==> config.mk <==
export PLATFORM = asap7
export DESIGN_NAME = contador_seq
export DESIGN_NICKNAME = d
export VERILOG_FILES = /design/src/rtl/contador_seq_pkg.sv /design/src/rtl/contador_seq_tick_div.sv /design/src/rtl/contador_seq.sv
export SDC_FILE = /design/constraint.sdc
export NUM_CORES = 1
export LEC_CHECK = 0
export BUFFER_PORTS_ARGS = -buffer_cell BUFx2_ASAP7_75t_R
export CORE_ASPECT_RATIO = 0.9
export CORE_UTILIZATION = 40
export CORNER = TC
export CTS_CLUSTER_SIZE = 10
export DETAILED_ROUTE_END_ITERATION = 10
export PLACE_DENSITY = 0.64
export SLEW_MARGIN = 25
export SYNTH_ARGS = -nofsm -noshare
export SYNTH_HDL_FRONTEND = slang
export SYNTH_HIERARCHICAL = 1
export SYNTH_MINIMUM_KEEP_SIZE = 0
export SYNTH_SLANG_ARGS = --single-unit
==> constraint.sdc <==
# times in ps, capacitances in fF
create_clock -name clk -period 650 [get_ports clk]
set_input_delay 32.5 -clock clk [delete_from_list [all_inputs] [get_ports clk]]
set_output_delay 32.5 -clock clk [all_outputs]
set_load 2 [all_outputs]
==> src/rtl/contador_seq_pkg.sv <==
// contador_seq_pkg
// Shared definitions for the contador sequencer: sequencer state encoding,
// the counter data width, the width of the step counter and the default
// watchdog limit (one full wrap of the 4-bit counter).
package contador_seq_pkg;

  localparam int CNT_W         = 4;
  localparam int STEPS_W       = 5;
  localparam int MAX_STEPS_DEF = 16;

  typedef enum logic [1:0] {
    IDLE = 2'd0,
    LOAD = 2'd1,
    RUN  = 2'd2,
    DONE = 2'd3
  } state_t;

endpackage

==> src/rtl/contador_seq_tick_div.sv <==
// tick_div
// Loadable down-counter that paces the sequencer's enable pulses.
// Ports:
//   clk        - system clock, rising edge
//   reset      - asynchronous active-low reset, clears the count to 0
//   reload     - load reload_val on the next edge (wins over run)
//   reload_val - value to load
//   run        - decrement the count on the next edge (stops at 0)
//   tick       - high while the count is 0
module tick_div
  import contador_seq_pkg::*;
#(
  parameter int DIV_W = 8
) (
  input  logic             clk,
  input  logic             reset,
  input  logic             reload,
  input  logic [DIV_W-1:0] reload_val,
  input  logic             run,
  output logic             tick
);

  logic [DIV_W-1:0] count_q;
  logic [DIV_W-1:0] count_d;

  // Reload has priority; the count saturates at 0 so a stalled
  // sequencer never sees the divider wrap underneath it.
  always_comb begin
    count_d = count_q;
    if (reload) begin
      count_d = reload_val;
    end else if (run && (count_q != '0)) begin
      count_d = count_q - 1'b1;
    end
  end

  always_ff @(posedge clk or negedge reset) begin
    if (!reset) begin
      count_q <= '0;
    end else begin
      count_q <= count_d;
    end
  end

  assign tick = (count_q == '0);

endmodule

==> src/rtl/contador_seq.sv <==
// contador_seq
// Sequencer for the 4-bit loadable up/down counter. A host issues a
// start/end/direction/pace command; the block loads the counter, paces
// enable pulses every div+1 cycles and watches the fed-back count until it
// reaches the end value, or flags err after a full wrap without arriving.
// Ports:
//   clk, reset           - clock (rising edge) and async active-low reset
//   start                - command strobe, only honoured in IDLE
//   start_val, end_val   - initial and target counter values
//   dir                  - 1 = up, 0 = down
//   div                  - idle cycles between steps
//   abort                - cancel the running command
//   cont_in              - counter output fed back
//   load, a, b, c, d     - counter parallel load (a = bit 0 .. d = bit 3)
//   enable, updown       - counter step control
//   busy, done, err      - handshake and watchdog status
//   steps                - enable pulses issued for the current command
module contador_seq
  import contador_seq_pkg::*;
#(
  parameter int DIV_W     = 8,
  parameter int MAX_STEPS = MAX_STEPS_DEF
) (
  input  logic               clk,
  input  logic               reset,
  input  logic               start,
  input  logic [CNT_W-1:0]   start_val,
  input  logic [CNT_W-1:0]   end_val,
  input  logic               dir,
  input  logic [DIV_W-1:0]   div,
  input  logic               abort,
  input  logic [CNT_W-1:0]   cont_in,
  output logic               load,
  output logic               a,
  output logic               b,
  output logic               c,
  output logic               d,
  output logic               enable,
  output logic               updown,
  output logic               busy,
  output logic               done,
  output logic               err,
  output logic [STEPS_W-1:0] steps
);

  state_t             state_q, state_d;
  logic [CNT_W-1:0]   start_q, start_d;
  logic [CNT_W-1:0]   end_q, end_d;
  logic               dir_q, dir_d;
  logic [DIV_W-1:0]   div_q, div_d;
  logic [STEPS_W-1:0] steps_q, steps_d;
  logic               err_q, err_d;

  logic presc_reload;
  logic presc_run;
  logic presc_tick;
  logic at_end;
  logic at_limit;

  tick_div #(
    .DIV_W(DIV_W)
  ) u_tick_div (
    .clk       (clk),
    .reset     (reset),
    .reload    (presc_reload),
    .reload_val(div_q),
    .run       (presc_run),
    .tick      (presc_tick)
  );

  assign at_end   = (cont_in == end_q);
  assign at_limit = (steps_q == STEPS_W'(MAX_STEPS));

  // Next-state and output logic. Abort beats every RUN rule, and the
  // end-value compare beats the watchdog, which beats stepping, so enable
  // can never coincide with a matching count.
  always_comb begin
    state_d      = state_q;
    start_d      = start_q;
    end_d        = end_q;
    dir_d        = dir_q;
    div_d        = div_q;
    steps_d      = steps_q;
    err_d        = err_q;
    load         = 1'b0;
    enable       = 1'b0;
    done         = 1'b0;
    presc_reload = 1'b0;
    presc_run    = 1'b0;
    case (state_q)
      IDLE: begin
        if (start) begin
          start_d = start_val;
          end_d   = end_val;
          dir_d   = dir;
          div_d   = div;
          steps_d = '0;
          err_d   = 1'b0;
          state_d = LOAD;
        end
      end
      LOAD: begin
        if (abort) begin
          state_d = IDLE;
        end else begin
          load         = 1'b1;
          presc_reload = 1'b1;
          state_d      = RUN;
        end
      end
      RUN: begin
        if (abort) begin
          state_d = IDLE;
        end else if (at_end) begin
          state_d = DONE;
        end else if (at_limit) begin
          err_d   = 1'b1;
          state_d = DONE;
        end else if (presc_tick) begin
          enable       = 1'b1;
          presc_reload = 1'b1;
          steps_d      = steps_q + 1'b1;
        end else begin
          presc_run = 1'b1;
        end
      end
      DONE: begin
        done    = !abort;
        state_d = IDLE;
      end
      default: begin
        state_d = IDLE;
      end
    endcase
  end

  always_ff @(posedge clk or negedge reset) begin
    if (!reset) begin
      state_q <= IDLE;
      start_q <= '0;
      end_q   <= '0;
      dir_q   <= 1'b0;
      div_q   <= '0;
      steps_q <= '0;
      err_q   <= 1'b0;
    end else begin
      state_q <= state_d;
      start_q <= start_d;
      end_q   <= end_d;
      dir_q   <= dir_d;
      div_q   <= div_d;
      steps_q <= steps_d;
      err_q   <= err_d;
    end
  end

  // The latched command drives the counter's data and direction pins
  // continuously, so updown is already stable on every enable pulse.
  assign a      = start_q[0];
  assign b      = start_q[1];
  assign c      = start_q[2];
  assign d      = start_q[3];
  assign updown = dir_q;
  assign busy   = (state_q != IDLE);
  assign err    = err_q;
  assign steps  = steps_q;

endmodule

==> run_results.csv <==
group,metric,value,unit
critical_path,end_kind,"flip-flop",
floorplan,start_util,41.81,%
placed_design,portBuffers,39,
critical_path,crit_fanout,14,
run_status,violations,"hold timing",
yosys,synth-seq-cells,33,
global_route,gr-total-overflow,0,
yosys,synth_warnings,33,
timing,max_freq,2365,MHz
yosys,synth_area_per_cell,0.1379,sq um
timing,finalSetupViolCount,0,
placed_design,place.gp.congestion,0.5123,
clock_tree,cts_buffer_depth,2,
clock_tree,clock_latency,52,ps
clock_tree,cts_tree,"done",
timing,hold_violations,2,
global_route,grt.total_usage,6.034,%
critical_path,critical_path.top_delay_family,"simple AND/OR/NAND/NOR gates",
global_route,grt_pass1_vias,1804,
power,power,0.2615,mW
clock_tree,htreeDepth,2,
final_layout,fin_nets,295,
critical_path,critical_path_buf_inv_count,1,
final_layout,fillerInstances,364,
critical_path,cp_data_arrival_time,458,ps
floorplan,core_area,65.32,sq um
critical_path,worst-path-stages,9,
timing,fin_crit,422.8,ps
final_layout,diodes,0,
drt,dr.pass1.iters,2,
power,leakage,23.12,nW
yosys,synth_top_area_share,45.81,%
clock_tree,cts_setup_buffers,0,
drt,route.m4.wl,53,microns
critical_path,path_cells,"AND4x2 -> AND2x2 -> OA31x2 -> AND3x1 -> OR2x2 -> INVx1 -> AND2x2 -> AOI21x1 -> OA211x2",
global_route,grt_max_degree,34,
critical_path,slowest_delay,77,ps
timing,rsz0062_at_grt,"false",
timing,skew,4.777,ps
floorplan,die_y,9.838,microns
clock_tree,cts.sinks,33,
run_status,status,"complete, but fails checks",
drt,wire_per_inst,1.477,microns
timing,worstMarginPinSlew,196.3,ps
final_layout,syn_to_final_growth,22.05,%
drt,m3_length,215,microns
yosys,seq_area_frac_synth,45.81,%
critical_path,worstPathRequired,685,ps
drt,vias,1937,
timing,tns,0,ps
drt,drt-m2-wl,192,microns
drt,antenna_left,0,
floorplan,fp.dieArea,105.4,sq um
drt,avgViaCountPerCell,5.924,
run,maxCapViolCount,0,
power,peakVddDrop,0.001791,V
critical_path,critPathMostFrequentCell,"AND2x2",
yosys,yosys.area.top_type,"DFFASRHQNx1",
clock_tree,numCtsBuffers,5,
timing,relSlewSlack,38.64,%
timing,holdWs,-0.2629,ps
critical_path,startpoint_type,"flip-flop",
placed_design,hpwl,354.8,microns
critical_path,path_class,"flip-flop to flip-flop",
yosys,yosysUniqueCellTypes,33,
hold_path,hold_class,"input pin to async pin",
timing,final_max_slew_viol_count,0,
global_route,grt_pass1_wl,812,microns
yosys,synth_cells,198,
floorplan,die_w,10.71,microns
critical_path,r2r_cells,9,
yosys,syn_area,27.31,sq um
drt,drc,0,
floorplan,rows,28,
clock_tree,clkSlewWorstSetupHoldPaths,33,ps
floorplan,io_pins,40,
final_layout,drive_gt1_share,35.42,%
power,p_per_area,7846,nW/um^2
timing,fin_crit_sh,65.05,%
critical_path,cp_slowest_cell,"DFFASRHQNx1",
clock_tree,cts_root_buffer,"BUFx2",
drt,wl,483,microns
yosys,synthTopCellsByArea,"DFFASRHQNx1 (46%), AO21x1 (7.7%), AND2x2 (6.4%), INVx1 (5.1%), AND3x1 (3.8%)",
drt,drtIter0Drc,38,
[metrics by stage]
step	cells	cell area (sq um)	setup slack, ps	hold WS, ps	util (%)
floorplan	229	28.66	258.7	11.34	-
global placement	315	32.18	238.1	57.49	49.26
detailed placement	315	32.18	232.0	57.83	49.26
CTS	327	33.33	228.2	0.9129	51.03
global route	327	33.33	211.8	0.06137	51.03
finish	327	33.33	227.2	-0.2629	51.03
[synthesized netlist by cell type]
master and instances:
INVx2 2, AO21x1 24, INVx1 32, AO32x1 1, OR4x2 1, NOR2x1 7
BUFx6f 4, OR4x1 2, XNOR2x2 1, OA21x2 5, AOI21x1 3, OA211x2 3
AND3x1 12, AND2x4 1, OA31x2 1, XOR2x2 1, AO31x2 1, TIEHIx1 2
XNOR2x1 4, BUFx2 4, AND4x1 4, NAND2x1 6, OR3x1 7, DFFASRHQNx1 33
BUFx3 1, AND4x2 4, AO21x2 3, OAI21x1 3, AO221x1 1, AND2x2 20
NAND3x1 2, OAI22x1 1, OR2x2 2
[logic make-up after synthesis]
logic type      count (synthesis)  share of synthesized area [%]
other cells                     2                         0.3203
simple gates                   68                          23.38
xor+xnor                        6                          3.737
buf+inv                        43                          9.076
flops                          33                          45.81
compound gates                 46                          17.67
[power breakdown]
group          internal, mW  switching (mW)
Sequential           0.0868          0.0181
Clock                0.0214          0.0213
Combinational        0.0568          0.0570
Total                 0.165          0.0965
[metal layers]
metal  global-route usage, %  share of wire (%)  vias to the layer above
M3                     10.59                 45                      125
M5                     2.665                4.6                        0
M4                     2.700                 11                       26
M7                         0                  0                        -
M6                         0                  0                        0
M2                     13.95                 40                     1035
M1                         -                  -                      751
[final cells by class]
class	instances	area (sq um)	area share (%)
repair buffers	43	3.135	9.405
well taps	56	1.633	4.899
inverters	34	1.516	4.549
flip-flops and latches	33	12.51	37.53
tie cells	33	1.443	4.331
clock buffers	7	0.7727	2.318
clock inverters	1	0.08748	0.2625
multi-input cells	120	12.23	36.70
[flip-flops by register name, indices dropped and copies added, names as in the netlist]
name	count
err	1
div_q	8
state_q	2
u_tick_div/count_q	8
updown	1
steps	5
start_q	4
end_q	4
[path summary, 6_finish.rpt]
check	endpoint	slack, ps	from
worst max register to register	u_tick_div/count_q[4]	227	u_tick_div/count_q[0]
min in group clk	state_q[1]	3	abort
worst min register to register	updown	68	updown
max in group asynchronous	div_q[7]	617	reset
worst min-delay path	state_q[1]	-0.3	reset
worst max-delay path	u_tick_div/count_q[4]	227	u_tick_div/count_q[0]
[cell usage in the layout, fill, tap and decap left out, types with 3 or more instances in the layout]
master,count
OAI21x1,3
AND2x2,20
AO21x1,24
AND4x2,4
DFFASRHQNx1,33
OR3x1,7
AO21x2,3
AND3x1,12
BUFx2,48
AOI21x1,3
NAND2x1,6
OA211x2,3
AND4x1,4
OA21x2,5
TIEHIx1,33
INVx1,32
NOR2x1,7
XNOR2x1,4
[what timing repair did]
action,CTS,global route
hold endpoints to repair,4,0
resized for setup,0,0
hold buffers,4,0
Power figures use the tool's default switching activity.
